--- config.mk ---
export PLATFORM = ihp-sg13g2
export DESIGN_NAME = display_scan_scheduler
export DESIGN_NICKNAME = d
export VERILOG_FILES = /design/src/rtl/display_scan_scheduler_pkg.sv /design/src/rtl/display_scan_scheduler_refresh_timer.sv /design/src/rtl/display_scan_scheduler.sv
export SDC_FILE = /design/constraint.sdc
export NUM_CORES = 1
export LEC_CHECK = 0
export BUFFER_PORTS_ARGS = -buffer_cell sg13g2_buf_1
export CORE_MARGIN = 17
export CORE_UTILIZATION = 55
export DETAILED_ROUTE_END_ITERATION = 8
export PLACE_DENSITY = 0.76
export SKIP_CTS_REPAIR_TIMING = 1
export SLEW_MARGIN = 20
export SYNTH_ARGS = -nofsm -noshare
export SYNTH_HDL_FRONTEND = slang
export SYNTH_HIERARCHICAL = 1
export SYNTH_SLANG_ARGS = --single-unit
--- constraint.sdc ---
create_clock -name clock -period 1.9 [get_ports clock]
set_input_delay 0 -clock clock [delete_from_list [all_inputs] [get_ports clock]]
set_output_delay 0 -clock clock [all_outputs]
set_load 0.03 [all_outputs]
--- src/rtl/display_scan_scheduler_pkg.sv ---
// Shared constants and types for the 4-digit 7-segment scan scheduler.
package display_scan_scheduler_pkg;

  // Digit codes understood by the downstream BCD-to-7-segment converter.
  localparam logic [3:0] CODE_BLANK = 4'hF;
  localparam logic [3:0] CODE_F     = 4'hA;
  localparam logic [3:0] CODE_C     = 4'hB;

  // Active-low one-hot digit enables.
  localparam logic [3:0] AN_OFF = 4'hF;
  localparam logic [3:0] AN_D0  = 4'b1110;
  localparam logic [3:0] AN_D1  = 4'b1101;
  localparam logic [3:0] AN_D2  = 4'b1011;
  localparam logic [3:0] AN_D3  = 4'b0111;

  typedef enum logic [0:0] {
    StGuard,
    StOn
  } state_e;

  function automatic logic [3:0] anode_for(input logic [1:0] idx);
    logic [3:0] an;
    unique case (idx)
      2'd0:    an = AN_D0;
      2'd1:    an = AN_D1;
      2'd2:    an = AN_D2;
      default: an = AN_D3;
    endcase
    return an;
  endfunction

endpackage

--- src/rtl/display_scan_scheduler_refresh_timer.sv ---
// Phase timer: counts cycles spent in the current phase and flags the last one.
// The counter restarts from zero after the terminal cycle, so each phase length
// is simply selected by last_i (= length - 1) while the phase is active.
module display_scan_scheduler_refresh_timer #(
  parameter int unsigned Width = 16
) (
  input  logic             clk_i,
  input  logic             rst_ni,
  input  logic             clear_i,
  input  logic [Width-1:0] last_i,
  output logic             tc_o
);

  logic [Width-1:0] cnt_q, cnt_d;

  assign tc_o = (cnt_q == last_i);

  // Next count: wrap on terminal cycle or when held in clear.
  always_comb begin
    cnt_d = cnt_q + 1'b1;
    if (clear_i || tc_o) begin
      cnt_d = '0;
    end
  end

  // Count register.
  always_ff @(posedge clk_i or negedge rst_ni) begin
    if (!rst_ni) begin
      cnt_q <= '0;
    end else begin
      cnt_q <= cnt_d;
    end
  end

endmodule

--- src/rtl/display_scan_scheduler.sv ---
// Time-multiplexed scan controller for a 4-digit 7-segment display.
// Each digit gets a GUARD phase (all off) followed by an ON phase. The shown
// measurement is snapshotted at the start of digit 0 so a frame is consistent.
module display_scan_scheduler
  import display_scan_scheduler_pkg::*;
#(
  parameter int unsigned PRESCALE  = 50000,
  parameter int unsigned GUARD_CYC = 16
) (
  input  logic       clock,
  input  logic       reset,
  input  logic       display_en,
  input  logic       funct_select,
  input  logic [2:0] cuenta_frec,
  input  logic [3:0] cuenta_CT,
  output logic [3:0] c_digit,
  output logic [3:0] c_anodo,
  output logic       frame_done
);

  localparam int unsigned MaxLen = (PRESCALE > GUARD_CYC) ? PRESCALE : GUARD_CYC;
  localparam int unsigned CntW   = $clog2(MaxLen + 1);
  localparam logic [CntW-1:0] GuardLast = CntW'(GUARD_CYC - 1);
  localparam logic [CntW-1:0] OnLast    = CntW'(PRESCALE - 1);

  state_e     state_q;
  logic [1:0] idx_q;
  logic       snap_mode_q;
  logic [3:0] snap_val_q;
  logic [3:0] digit_q;
  logic [3:0] anodo_q;
  logic       frame_done_q;

  logic            tc;
  logic [CntW-1:0] phase_last;
  logic            take_snap;
  logic [3:0]      live_val;
  logic            cur_mode;
  logic [3:0]      cur_val;
  logic [3:0]      next_digit;

  assign phase_last = (state_q == StGuard) ? GuardLast : OnLast;

  display_scan_scheduler_refresh_timer #(
    .Width(CntW)
  ) u_refresh_timer (
    .clk_i  (clock),
    .rst_ni (reset),
    .clear_i(!display_en),
    .last_i (phase_last),
    .tc_o   (tc)
  );

  // Pick the live inputs on the snapshot edge, otherwise the frozen snapshot,
  // then split into the code for the digit about to light.
  always_comb begin
    take_snap = (state_q == StGuard) && (idx_q == 2'd0);
    live_val  = funct_select ? cuenta_CT : {1'b0, cuenta_frec};
    cur_mode  = take_snap ? funct_select : snap_mode_q;
    cur_val   = take_snap ? live_val : snap_val_q;
    unique case (idx_q)
      2'd0:    next_digit = (cur_val >= 4'd10) ? (cur_val - 4'd10) : cur_val;
      2'd1:    next_digit = (cur_val >= 4'd10) ? 4'd1 : CODE_BLANK;
      2'd2:    next_digit = CODE_BLANK;
      default: next_digit = cur_mode ? CODE_C : CODE_F;
    endcase
  end

  // Scan FSM with registered outputs; disable forces a clean restart.
  always_ff @(posedge clock or negedge reset) begin
    if (!reset) begin
      state_q      <= StGuard;
      idx_q        <= 2'd0;
      snap_mode_q  <= 1'b0;
      snap_val_q   <= 4'd0;
      digit_q      <= CODE_BLANK;
      anodo_q      <= AN_OFF;
      frame_done_q <= 1'b0;
    end else if (!display_en) begin
      state_q      <= StGuard;
      idx_q        <= 2'd0;
      digit_q      <= CODE_BLANK;
      anodo_q      <= AN_OFF;
      frame_done_q <= 1'b0;
    end else begin
      frame_done_q <= 1'b0;
      if (tc) begin
        if (state_q == StGuard) begin
          state_q <= StOn;
          anodo_q <= anode_for(idx_q);
          digit_q <= next_digit;
          if (take_snap) begin
            snap_mode_q <= funct_select;
            snap_val_q  <= live_val;
          end
        end else begin
          state_q      <= StGuard;
          anodo_q      <= AN_OFF;
          digit_q      <= CODE_BLANK;
          idx_q        <= idx_q + 2'd1;
          frame_done_q <= (idx_q == 2'd3);
        end
      end
    end
  end

  assign c_digit    = digit_q;
  assign c_anodo    = anodo_q;
  assign frame_done = frame_done_q;

endmodule

## Word level (Yosys, flattened, before mapping)

Cells that the tools add are included.

- Word-level logic and storage cells: 50
- Bits of input ports: 11
- Flip-flop bits (word level): 33
- Output and inout bits: 9

- Reduce and logical (&&, ||, !) cells: 6
- Muxes and demuxes: 25
- Eq/ne operators: 6
- $lt $le $gt $ge: 1
- Add/subtract/negate cells: 3
- Bitwise gates (word level): 1

Operators with widths:

| operator | count |
|---|---|
| $mux 4 | 10 |
| $mux 16 | 2 |
| $pmux 4 s3 | 2 |
| $add 16x1->16 const B | 1 |
| $eq 16x16->1 | 1 |
| $mux 1 | 8 |
| $mux 2 | 3 |
| $eq 2x2->1 const B | 2 |
| $ge 4x4->1 const B | 1 |
| $ne 2x1->1 const B | 2 |
| $sub 4x4->4 const B | 1 |
| $reduce_and 3->1 | 1 |
| $add 2x1->2 const B | 1 |
| $eq 2x1->1 const B | 1 |
| $logic_not 2->1 | 1 |
| $reduce_and 2->1 | 1 |
| $logic_and 1x1->1 | 1 |
| $logic_not 1->1 | 1 |
| $logic_or 1x1->1 | 1 |
| $not 1->1 | 1 |

## Longest topological paths before layout

Gate-level depths: netlist of the first run.

- Depth in word-level cells: 9
- Gate-level depth with buffers: 9
- Gate-level depth less buffers: 7

## By module

The synthesis of the first run kept the hierarchy.

By module, submodules not included:

| module | cells an instance | sequential area each (sq um) | instances | area each (sq um) |
|---|---|---|---|---|
| display_scan_scheduler_refresh_timer | 96 | 783.8 | 1 | 1714.6 |
| display_scan_scheduler | 94 | 832.8 | 1 | 1642.0 |

## Worst setup path before layout of the first run

No wires, ideal clock.

- Path type: reg2reg
- Start point: register state_q
- End point: register snap_val_q[2]
- Arrival: 1.584 ns
- Period minus slack after synthesis: 1.705 ns
- Cell stages (with the launch flop): 9
- Setup slack: 0.195 ns
- Path buffers: 2
- Data required time: 1.778 ns
- Library setup time: 0.122 ns
- Path through: dfrbpq_1 -> xnor2_1 -> nand4_1 -> nor4_2 -> buf_8 -> nand3b_1 -> buf_2 -> nor2_1 -> mux2_1

- Cells in the longest elaborated chain, start to end: 3
- Elaborated cells between the ends (all ways): 6
- Classes of those cells: 1 x eq/ne; 2 x mux; 1 x bitwise; 2 x reduce/logical

Ends and longest elaborated chain:

| item | RTL line | source |
|---|---|---|
| start, declared | display_scan_scheduler.sv:26 | `state_e state_q;` |
| start signal, assigned | display_scan_scheduler.sv:72 | `state_q <= StGuard;` |
| start signal, assigned | display_scan_scheduler.sv:80 | `state_q <= StGuard;` |
| start signal, assigned | display_scan_scheduler.sv:89 | `state_q <= StOn;` |
| $mux 16 | display_scan_scheduler.sv:42 | `assign phase_last = (state_q == StGuard) ? GuardLast : OnLast;` |
| $eq 16x16->1 | display_scan_scheduler_refresh_timer.sv:16 | `assign tc_o = (cnt_q == last_i);` |
| net tc | display_scan_scheduler.sv:34 | `logic tc;` |
| $reduce_and 3->1 (no line) | -- |  |
| end signal, assigned | display_scan_scheduler.sv:94 | `snap_val_q <= live_val;` |
| end, declared | display_scan_scheduler.sv:29 | `logic [3:0] snap_val_q;` |

The timed path passes the listed nets, and every way through them passes these cells.
A chain may end at the register's enable or synchronous reset.

## Final worst setup path of the first run

- Start point: register state_q
- End point: register idx_q[1]

- Cells in the longest elaborated chain, start to end: 4
- Elaborated cells between the ends (all ways): 5
- Classes of those cells: 3 x eq/ne; 1 x mux; 1 x reduce/logical

Ends and longest elaborated chain:

| item | RTL line | source |
|---|---|---|
| $mux 16 | display_scan_scheduler.sv:42 |  |
| $eq 16x16->1 | display_scan_scheduler_refresh_timer.sv:16 |  |
| net tc | display_scan_scheduler.sv:34 |  |
| $ne 2x1->1 (no line) | -- |  |
| $reduce_and 2->1 (no line) | -- |  |
| end signal, assigned | display_scan_scheduler.sv:100 | `idx_q <= idx_q + 2'd1;` |
| end, declared | display_scan_scheduler.sv:27 | `logic [1:0] idx_q;` |

The timed path passes the listed nets, and every way through them passes these cells.

==> results.py, run 1 <==
metrics = {
    "setup_path": {
        "cp_data_arrival_time_ns": 1.57,
        "cp-start-kind": "flop",
        "cp_top_family": "simple AND/OR/NAND/NOR gates",
        "crit_type": "reg -> reg",
        "cp.required_ns": 2.00,
        "slowest_delay_ns": 0.26,
        "crit_top_cell": "buf_1",
        "path_max_fanout": 7,
        "worst_setup_path_end_kind": "flop",
        "crit_slowest_cell": "dfrbpq_1",
        "crit_chain": "xnor2_1 > nand4_1 > nor4_2 > buf_1 > buf_1 > nand3_1 > xor2_1 > nor2_1",
        "worst_r2r_path_depth": 8,
        "crit_cells": 8,
        "critPathBufInv": 2,
    },
    "logic_synthesis": {
        "synth_xor_area_share_pct": 15.14,
        "synth_comb_area_leader": "simple AND/OR/NAND/NOR gates",
        "syn_area_um2": 3357,
        "netlist.area_leader.share_pct": 48.16,
        "ys_types": 31,
        "yosys_warnings": 4,
        "synth_compound_area_share_pct": 4.972,
        "synthCells": 190,
        "synth_mux_area_share_pct": 6.216,
        "ys_seq_elements": 33,
        "syn_area_per_cell_um2": 17.67,
        "ys_seq_area_share_pct": 48.16,
        "synth_top_area_cell": "dfrbpq_1",
        "synth-simple-area-share_pct": 21.30,
        "synth_area_leaders": "dfrbpq_1, xnor2_1, nor3_1",
    },
    "clocking": {
        "path_clk_slew_ns": 0.04,
        "cts_tree": "done",
        "cts_max_level": 3,
        "cts_buffers": 9,
        "clk_path_buf_depth": 2,
        "clock_latency_ns": 0.22,
        "clkSinkCount": 33,
        "cts.root.buffer_cell": "buf_4",
    },
    "routing": {
        "dr.pass1.iters": 4,
        "drcViolationCount": 0,
        "wl_um": 5514,
        "first_iter_violations": 57,
        "ant_nets": 0,
        "vias_per_cell": 6.091,
        "vias": 1474,
        "wire_per_inst_um": 22.79,
    },
    "global_route": {
        "antenna_found_initial": 0,
        "grt_pass1_wl_um": 9388,
        "grt_max_degree": 9,
        "overflow": 0,
        "grtUsageTotal_pct": 6.857,
        "grt_pass1_vias": 1579,
    },
    "floorplan": {
        "io_pins": 20,
        "rows": 20,
        "die_w_um": 112.1,
        "die_h_um": 112.1,
        "core_area_um2": 5879,
        "die_area_um2": 12570,
        "initial_core_util_pct": 57.10,
        "taps": 0,
    },
    "power": {
        "worst_ir_drop_vdd_uv": 2971,
        "power.switching_mw": 0.2112,
        "internal_power_mw": 1.154,
        "p_leak_nw": 143.9,
        "p_clk_share_pct": 26.0,
        "power_frac_comb_pct": 4.3,
        "power_density_nw_per_um2": 362.5,
        "pwr-share-seq_pct": 69.6,
        "switching_share_pct": 15.46,
    },
    "run": {
        "drv_cap": 0,
    },
    "finish": {
        "multiInputGateArea_um2": 1598,
        "mostFrequentLayoutCell": "dfrbpq_1",
        "drive_above_1_share_pct": 8.264,
        "nFillCells": 317,
        "seq_area_um2": 1617,
        "fin_area_um2": 3767,
        "layout_common_cells": "dfrbpq_1, buf_1, xnor2_1, inv_1, nor3_1",
        "area_growth_syn_to_layout_pct": 12.22,
        "n_antenna_cell": 0,
        "num-nets-final": 248,
    },
    "placement": {
        "dp_hpwl_um": 4248,
        "io_buffers": 19,
        "place_area_um2": 3598,
        "place_ws_ns": 0.4333,
        "place_congestion": 0.4834,
    },
    "run_status": {
        "status": "completed",
    },
    "timing": {
        "post-route-period-util_pct": 77.58,
        "timing.final.ws_setup_ns": 0.4260,
        "whs_ns": 0.05656,
        "drv_fanout": 0,
        "fin_crit_ns": 1.474,
        "worst_slew_pin_slew_ns": 0.3504,
        "fin_tns_setup_ns": 0,
        "rsz0062_at_grt": "false",
        "final-hold-violation-count": 0,
        "setup_violations": 0,
        "max_freq_mhz": 678.4,
        "clock_skew_ns": 0.005213,
        "final_max_slew_viol_count": 0,
        "relSlewSlack_pct": 86.02,
    },
    "hold_path": {
        "hold_path.class": "in -> async",
    },
}
## cells by family (layout without fill, tap and decap cells)
kind of cell / count (synthesis) / count (layout)
AO/OA/AOI/OAI: 16 / 16
XOR/XNOR: 35 / 35
buffers and inverters: 18 / 61
flip-flops: 33 / 33
multiplexers: 11 / 11
other: 2 / 11
AND/OR/NAND/NOR: 75 / 75
## cell type report
type                    instances  share of cell area (%)
clock inverters                 7                   1.012
clock buffers                   9                   3.468
multi-input cells             137                   42.44
tie cells                      11                   2.119
inverters                      13                   1.879
repair buffers                 32                   6.166
flip-flops and latches         33                   42.92
## Yosys cell counts
cell / instances
buf_2: 2
a22oi_1: 1
buf_1: 2
nand3_1: 5
a21oi_2: 1
mux2_1: 6
nor2_1: 10
or3_2: 2
nor3_2: 1
nand4_1: 9
or2_1: 1
mux2_2: 5
a21oi_1: 3
tiehi: 1
nor4_2: 2
nand2_1: 13
dfrbpq_1: 33
nor3_1: 20
nand3b_1: 1
and2_1: 3
o21ai_1: 7
inv_1: 13
nor2b_1: 1
nand2b_1: 2
buf_8: 1
tielo: 1
nor4_1: 4
and4_1: 1
a21o_1: 4
xnor2_1: 26
xor2_1: 9
## power by group through the flow
stage          sequential [mW]  clock, mW  combinational, mW
4_1_cts                  0.950      0.363             0.0590
3_5_place_dp             0.962          0             0.0585
6_report                 0.951      0.356             0.0592
5_1_grt                  0.950      0.395             0.0659
2_1_floorplan            0.961          0             0.0352
3_3_place_gp             0.961          0             0.0566
## registers in the layout, summed over array words and instances, names as in the netlist
| register | cells |
|---|---|
| c_anodo | 4 |
| c_digit | 4 |
| frame_done | 1 |
| idx_q | 2 |
| snap_mode_q | 1 |
| snap_val_q | 4 |
| state_q | 1 |
| u_refresh_timer/cnt_q | 16 |
## stage by stage
step / utilization (%) / instances / power, mW
floorplan: - / 199 / 0.9963
global placement: 61.20 / 226 / 1.018
detailed placement: 61.20 / 226 / 1.020
CTS: 64.07 / 242 / 1.373
global route: 64.07 / 242 / 1.412
finish: 64.07 / 242 / 1.366
## worst reg2reg max path, stage by stage (launching register included)
cell,delay (ns)
dfrbpq_1,0.26
xnor2_1,0.12
nand4_1,0.15
nor4_2,0.18
buf_1,0.16
buf_1,0.17
nand3_1,0.12
xor2_1,0.12
nor2_1,0.06
## routing by layer
layer | global-route usage [%] | wire, µm | up-vias
Metal1 | - | - | 764
Metal5 | 0 | 0 | -
Metal4 | 0 | 85 | 0
Metal2 | 17.63 | 3071 | 680
Metal3 | 10.65 | 2357 | 30
## worst paths after layout
check,slack (ns),startpoint,endpoint
max in group asynchronous,1.30,reset,c_anodo[2]
min reg2reg,0.29,c_digit[1],c_digit[1]
min in group clock,0.06,funct_select,snap_mode_q
max reg2reg,0.43,state_q,idx_q[1]
max,0.43,state_q,idx_q[1]
min,0.06,reset,snap_val_q[0]
(Power assumes the default switching activity.)
==> inputs of run 2 (changes only) <==
- CORE_UTILIZATION: 55 -> 53
- PLACE_DENSITY: 0.76 -> 0.77
- clock period: 1.9 -> 1.2 ns (I/O delays scaled with it)
==> run 2 against run 1 <==
The run now ends with negative setup slack unresolved. Sequential power rose by 58%. Sequential share of layout area fell by 3.0 points. Sequential cell count stayed put. Combinational power grew 81%. Global-route usage decreased by 0.13 points. Fmax up 14%. Count of clock-buffer cells in the layout did not move. Clock skew shrank 0.00086 ns. Core utilization grew 3.6 points. Via count up 4.5%. First-iteration DRC count is 33% higher. Critical path depth up 1. Critical path type unchanged.
==> results.py, run 2 (same netlist as run 1, synthesis figures left out) <==
metrics = {
    "placement": {
        "placedCellCount": 248,
        "dp_hpwl_um": 4343,
        "place_area_um2": 3769,
        "io_buffers": 19,
        "place_congestion": 0.4994,
        "place_ws_ns": -0.1195,
    },
    "run_status": {
        "violations": "negative setup slack",
        "status": "finished with violations",
    },
    "clocking": {
        "cts_max_level": 3,
        "clkSinkCount": 33,
        "cts_buffers": 9,
        "clock_latency_ns": 0.22,
        "cts_tree": "done",
        "clk_path_buf_depth": 2,
        "path_clk_slew_ns": 0.04,
        "cts.root.buffer_cell": "buf_4",
    },
    "timing": {
        "rsz0062_at_grt": "true",
        "drv_fanout": 0,
        "max_freq_mhz": 770.9,
        "final_max_slew_viol_count": 0,
        "relSlewSlack_pct": 89.62,
        "clock_skew_ns": 0.004357,
        "final-hold-violation-count": 0,
        "whs_ns": 0.07009,
        "post-route-period-util_pct": 108.1,
        "timing.final.ws_setup_ns": -0.09724,
        "fin_tns_setup_ns": -0.9207,
        "fin_crit_ns": 1.297,
        "worst_slew_pin_slew_ns": 0.2603,
        "setup_violations": 15,
    },
    "floorplan": {
        "io_pins": 20,
        "initial_core_util_pct": 56.06,
        "die_w_um": 113.6,
        "die_h_um": 113.6,
        "core_area_um2": 5988,
        "taps": 0,
        "rows": 20,
        "die_area_um2": 12900,
    },
    "hold_path": {
        "hold_path.class": "in -> reg",
    },
    "finish": {
        "mostFrequentLayoutCell": "buf_1",
        "num-nets-final": 275,
        "drive_above_1_share_pct": 13.38,
        "largest_reg_flops": 16,
        "area_growth_syn_to_layout_pct": 20.70,
        "n_antenna_cell": 0,
        "largest-register": "u_refresh_timer/cnt_q",
        "final_cells": 269,
        "nFillCells": 302,
        "layout_common_cells": "buf_1, dfrbpq_1, xnor2_1, inv_1, nor3_1",
        "fin_area_um2": 4052,
    },
    "routing": {
        "ant_nets": 0,
        "drcViolationCount": 0,
        "wirelength_metal2_um": 2990,
        "wl_metal4_um": 106,
        "dr.pass1.iters": 4,
        "vias": 1540,
        "route.metal3.wl_um": 2612,
        "wire_per_inst_um": 21.25,
        "vias_per_cell": 5.725,
        "wl_um": 5716,
        "first_iter_violations": 76,
    },
    "global_route": {
        "grt_max_degree": 9,
        "grt_pass1_wl_um": 9403,
        "grtUsageTotal_pct": 6.724,
        "grt_pass1_vias": 1616,
        "overflow": 0,
        "antenna_found_initial": 0,
    },
    "setup_path": {
        "worst_setup_path_end_kind": "flop",
        "path_max_fanout": 6,
        "cp.required_ns": 1.29,
        "crit_type": "reg -> reg",
        "cp_data_arrival_time_ns": 1.39,
        "r2r_setup_slack_ns": -0.1,
        "cp-start-kind": "flop",
    },
    "run": {
        "drv_cap": 0,
    },
    "power": {
        "worst_ir_drop_vdd_uv": 5241,
        "power_density_nw_per_um2": 534.9,
        "p_leak_nw": 138.4,
    },
}
## run 2: changes by cell type in the layout (fill, tap and decap cells not counted), moves of 2 or more
cell and change:
buf_8 +2, nor2_2 +3, buf_1 +18, buf_4 +2
buf_2 +5, nor2_1 -3
## run 2: power breakdown
part	internal, mW	switching, mW
sequential	1.50	0.00362
combinational	0.0450	0.0619
clock	0.292	0.269
## run 2: stage by stage
stage                     power (mW)  utilization, %
after CTS                      2.179           65.76
final                          2.167           67.67
after floorplan                1.578               -
after detailed placement       1.622           62.94
after global routing           2.241           67.67
after global placement         1.620           62.94
## run 2: worst paths after layout
kind	end	start	cells after the start
worst max-delay path	c_digit[2]	state_q	9
worst min-delay path	snap_mode_q	funct_select	2
worst max register to register	c_digit[2]	state_q	9
worst min register to register	c_anodo[2]	c_anodo[2]	2
max in group asynchronous	c_anodo[0]	reset	3
min in group asynchronous	snap_val_q[0]	reset	1
## run 2: cell type report
| class | instances | area (µm²) | area share (%) |
|---|---|---|---|
| Multi-Input combinational cell | 137 | 1629 | 40.21 |
| Sequential cell | 33 | 1618 | 39.95 |
| Timing Repair Buffer | 59 | 484.4 | 11.96 |
| Clock buffer | 9 | 130.6 | 3.224 |
| Tie cell | 11 | 79.83 | 1.970 |
| Inverter | 13 | 70.76 | 1.747 |
| Clock inverter | 7 | 38.10 | 0.9404 |
## run 2: critical path: stages (launching register included)
cell and delay, ns:
dfrbpq_2 0.23, xnor2_1 0.10, nand4_1 0.15, nor4_2 0.19, nand3b_1 0.15, buf_2 0.13
buf_8 0.08, nor2_2 0.07, a21oi_1 0.05, o21ai_1 0.05
## run 2: routing by layer
| layer | share of wire (%) | track usage (%) |
|---|---|---|
| Metal2 | 52 | 16.19 |
| Metal3 | 46 | 11.27 |
| Metal4 | 1.9 | 0 |
| Metal5 | 0.12 | 0 |
==> inputs of run 3 (changes only) <==
- ABC_AREA: unset -> 1
- BUFFER_PORTS_ARGS: -buffer_cell sg13g2_buf_1 -> -buffer_cell sg13g2_buf_2
==> run 3 against run 2 <==
The flow still finishes with violations (negative setup slack). Synthesized cell count rose by 21%. Sequential share of layout area decreased by 2.5 points. Critical path depth up 2. Routed wire length increased by 5.3%. Global-route usage decreased by 0.075 points. Clock skew up 0.0012 ns. First-iteration DRC count up 29%. Count of clock-buffer cells in the layout unchanged. Fmax down 6.8%. Largest cell class is now sequential cells. Highest routed layer is now Metal4.
==> results.py, run 3 <==
metrics = {
    "timing": {
        "timing.final.ws_setup_ns": -0.1916,
        "final-hold-violation-count": 0,
        "rsz0062_at_grt": "true",
        "relSlewSlack_pct": 90.56,
        "clock_skew_ns": 0.005581,
        "drv_fanout": 0,
        "post-route-period-util_pct": 116.0,
        "setup_violations": 33,
        "final_max_slew_viol_count": 0,
        "worst_slew_pin_slew_ns": 0.2368,
        "whs_ns": 0.005638,
        "fin_crit_ns": 1.392,
        "max_freq_mhz": 718.6,
    },
    "logic_synthesis": {
        "synth_mux_area_share_pct": 0.5471,
        "synth-simple-area-share_pct": 31.29,
        "synth_xor_area_share_pct": 7.002,
        "synth_compound_area_share_pct": 5.360,
        "synth_comb_area_leader": "simple AND/OR/NAND/NOR gates",
        "yosys_warnings": 4,
        "ys_types": 28,
        "synth_area_leaders": "dfrbpq_1, nand2_1, nor2_1",
        "synth_top_area_cell": "dfrbpq_1",
        "synth_most_common_cell": "inv_1",
        "synthCells": 229,
        "ys_seq_elements": 33,
        "synth_common_cells": "inv_1, nand2_1, dfrbpq_1, nor2_1, nor3_1",
        "ys_seq_area_share_pct": 48.74,
        "netlist.area_leader.share_pct": 48.74,
        "syn_area_um2": 3317,
        "syn_area_per_cell_um2": 14.48,
        "synth_ff_type": "dfrbpq_1",
    },
    "clocking": {
        "clkSinkCount": 33,
        "path_clk_slew_ns": 0.04,
        "cts_max_level": 3,
        "cts.root.buffer_cell": "buf_4",
        "clock_latency_ns": 0.22,
        "cts_buffers": 9,
        "clk_path_buf_depth": 2,
        "cts_tree": "done",
    },
    "routing": {
        "wl_um": 6019,
        "drcViolationCount": 0,
        "first_iter_violations": 98,
        "vias_per_cell": 5.154,
        "ant_nets": 0,
        "vias": 1675,
        "wire_per_inst_um": 18.52,
        "dr.pass1.iters": 4,
    },
    "setup_path": {
        "worst_setup_path_end_kind": "flop",
        "crit_type": "reg -> reg",
        "slowest_delay_ns": 0.19,
        "cp_top_family": "simple AND/OR/NAND/NOR gates",
        "crit_chain": "xnor2_1 > nand3_1 > nor4_2 > nand3_1 > nor4_2 > inv_2 > nor2_2 > buf_1 > nand2_2 > nand2b_1 > nand3_1",
        "critPathBufInv": 2,
        "r2r_setup_slack_ns": -0.19,
        "cp.required_ns": 1.30,
        "crit_slowest_cell": "dfrbpq_2",
        "path_max_fanout": 5,
        "worst_r2r_path_depth": 11,
        "cp_data_arrival_time_ns": 1.49,
        "cp-start-kind": "flop",
        "crit_top_cell": "nand3_1",
        "crit_cells": 11,
    },
    "finish": {
        "largest_reg_flops": 16,
        "num-nets-final": 331,
        "fin_area_um2": 4347,
        "n_antenna_cell": 0,
        "largest-register": "u_refresh_timer/cnt_q",
        "mostFrequentLayoutCell": "buf_1",
        "layout_common_cells": "buf_1, inv_1, nand2_1, dfrbpq_1, buf_2",
        "area_growth_syn_to_layout_pct": 31.07,
        "drive_above_1_share_pct": 28.00,
        "final_cells": 325,
    },
    "global_route": {
        "antenna_found_initial": 0,
        "overflow": 0,
        "grtUsageTotal_pct": 6.650,
        "grt_pass1_vias": 1676,
        "grt_max_degree": 9,
        "grt_pass1_wl_um": 9518,
    },
    "floorplan": {
        "die_w_um": 113.1,
        "die_area_um2": 12790,
        "taps": 0,
        "rows": 20,
        "io_pins": 20,
        "initial_core_util_pct": 55.73,
        "core_area_um2": 5951,
        "die_h_um": 113.1,
    },
    "power": {
        "p_leak_nw": 127.7,
        "worst_ir_drop_vdd_uv": 5610,
        "power_density_nw_per_um2": 504.4,
    },
    "run": {
        "drv_cap": 0,
    },
    "hold_path": {
        "whs_path_depth": 3,
        "hold_path.class": "in -> reg",
    },
    "run_status": {
        "status": "finished with violations",
        "violations": "negative setup slack",
    },
    "placement": {
        "io_buffers": 19,
        "dp_hpwl_um": 4434,
        "place_congestion": 0.4617,
        "place_area_um2": 3970,
        "placedCellCount": 299,
    },
}
[run 3: worst reg2reg max path: cells and delay by family (launching register included)]
family	cells	stage delay, ns
flops	1	0.19
xor+xnor	1	0.09
buf+inv	2	0.18
simple gates	8	0.81
[run 3: layout make-up]
| cell class | instances | area, µm² |
|---|---|---|
| inverters | 37 | 210.5 |
| fillers | 280 | 1604 |
| repair buffers | 73 | 698.5 |
| clock inverters | 7 | 38.10 |
| tie cells | 11 | 79.83 |
| multi-input cells | 155 | 1562 |
| flip-flops and latches | 33 | 1628 |
| clock buffers | 9 | 130.6 |
[run 3: path summary, 6_finish.rpt]
path	from	endpoint
max	u_refresh_timer/cnt_q[6]	c_digit[0]
min	display_en	idx_q[0]
max reg2reg	u_refresh_timer/cnt_q[6]	c_digit[0]
min reg2reg	c_digit[2]	c_digit[2]
max in group asynchronous	reset	u_refresh_timer/cnt_q[9]
min in group asynchronous	reset	c_anodo[0]
[run 3: logic make-up (layout without fill, tap and decap cells)]
kind of cell	count (synthesis)	after routing
simple gates	119	119
other cells	2	11
xor+xnor	16	16
buf+inv	39	126
compound gates	19	19
mux	1	1
flops	33	33
[run 3: power by group]
group	switching (mW)	internal [mW]
Sequential	0.00495	1.50
Clock	0.270	0.292
Combinational	0.0748	0.0525
[run 3: metal layers]
| layer | vias to the layer above | routed length, µm | share of wire (%) | global-route usage [%] |
|---|---|---|---|---|
| Metal1 | 918 | - | - | - |
| Metal2 | 719 | 3705 | 62 | 18.82 |
| Metal3 | 38 | 2134 | 35 | 9.000 |
| Metal4 | 0 | 180 | 3.0 | 0 |
| Metal5 | - | 0 | 0 | 0 |
[run 3: per-stage QoR]
| step | setup slack, ns | setup TNS, ns | total power, mW | util (%) |
|---|---|---|---|---|
| global route | -0.3587 | -9.552 | 2.260 | 73.05 |
| finish | -0.1916 | -4.206 | 2.193 | 73.05 |
| detailed placement | -0.1598 | -2.319 | 1.638 | 66.71 |
| CTS | -0.1952 | -3.374 | 2.190 | 69.54 |
| floorplan | -0.1199 | -1.159 | 1.583 | - |
| global placement | -0.1161 | -1.457 | 1.636 | 66.71 |
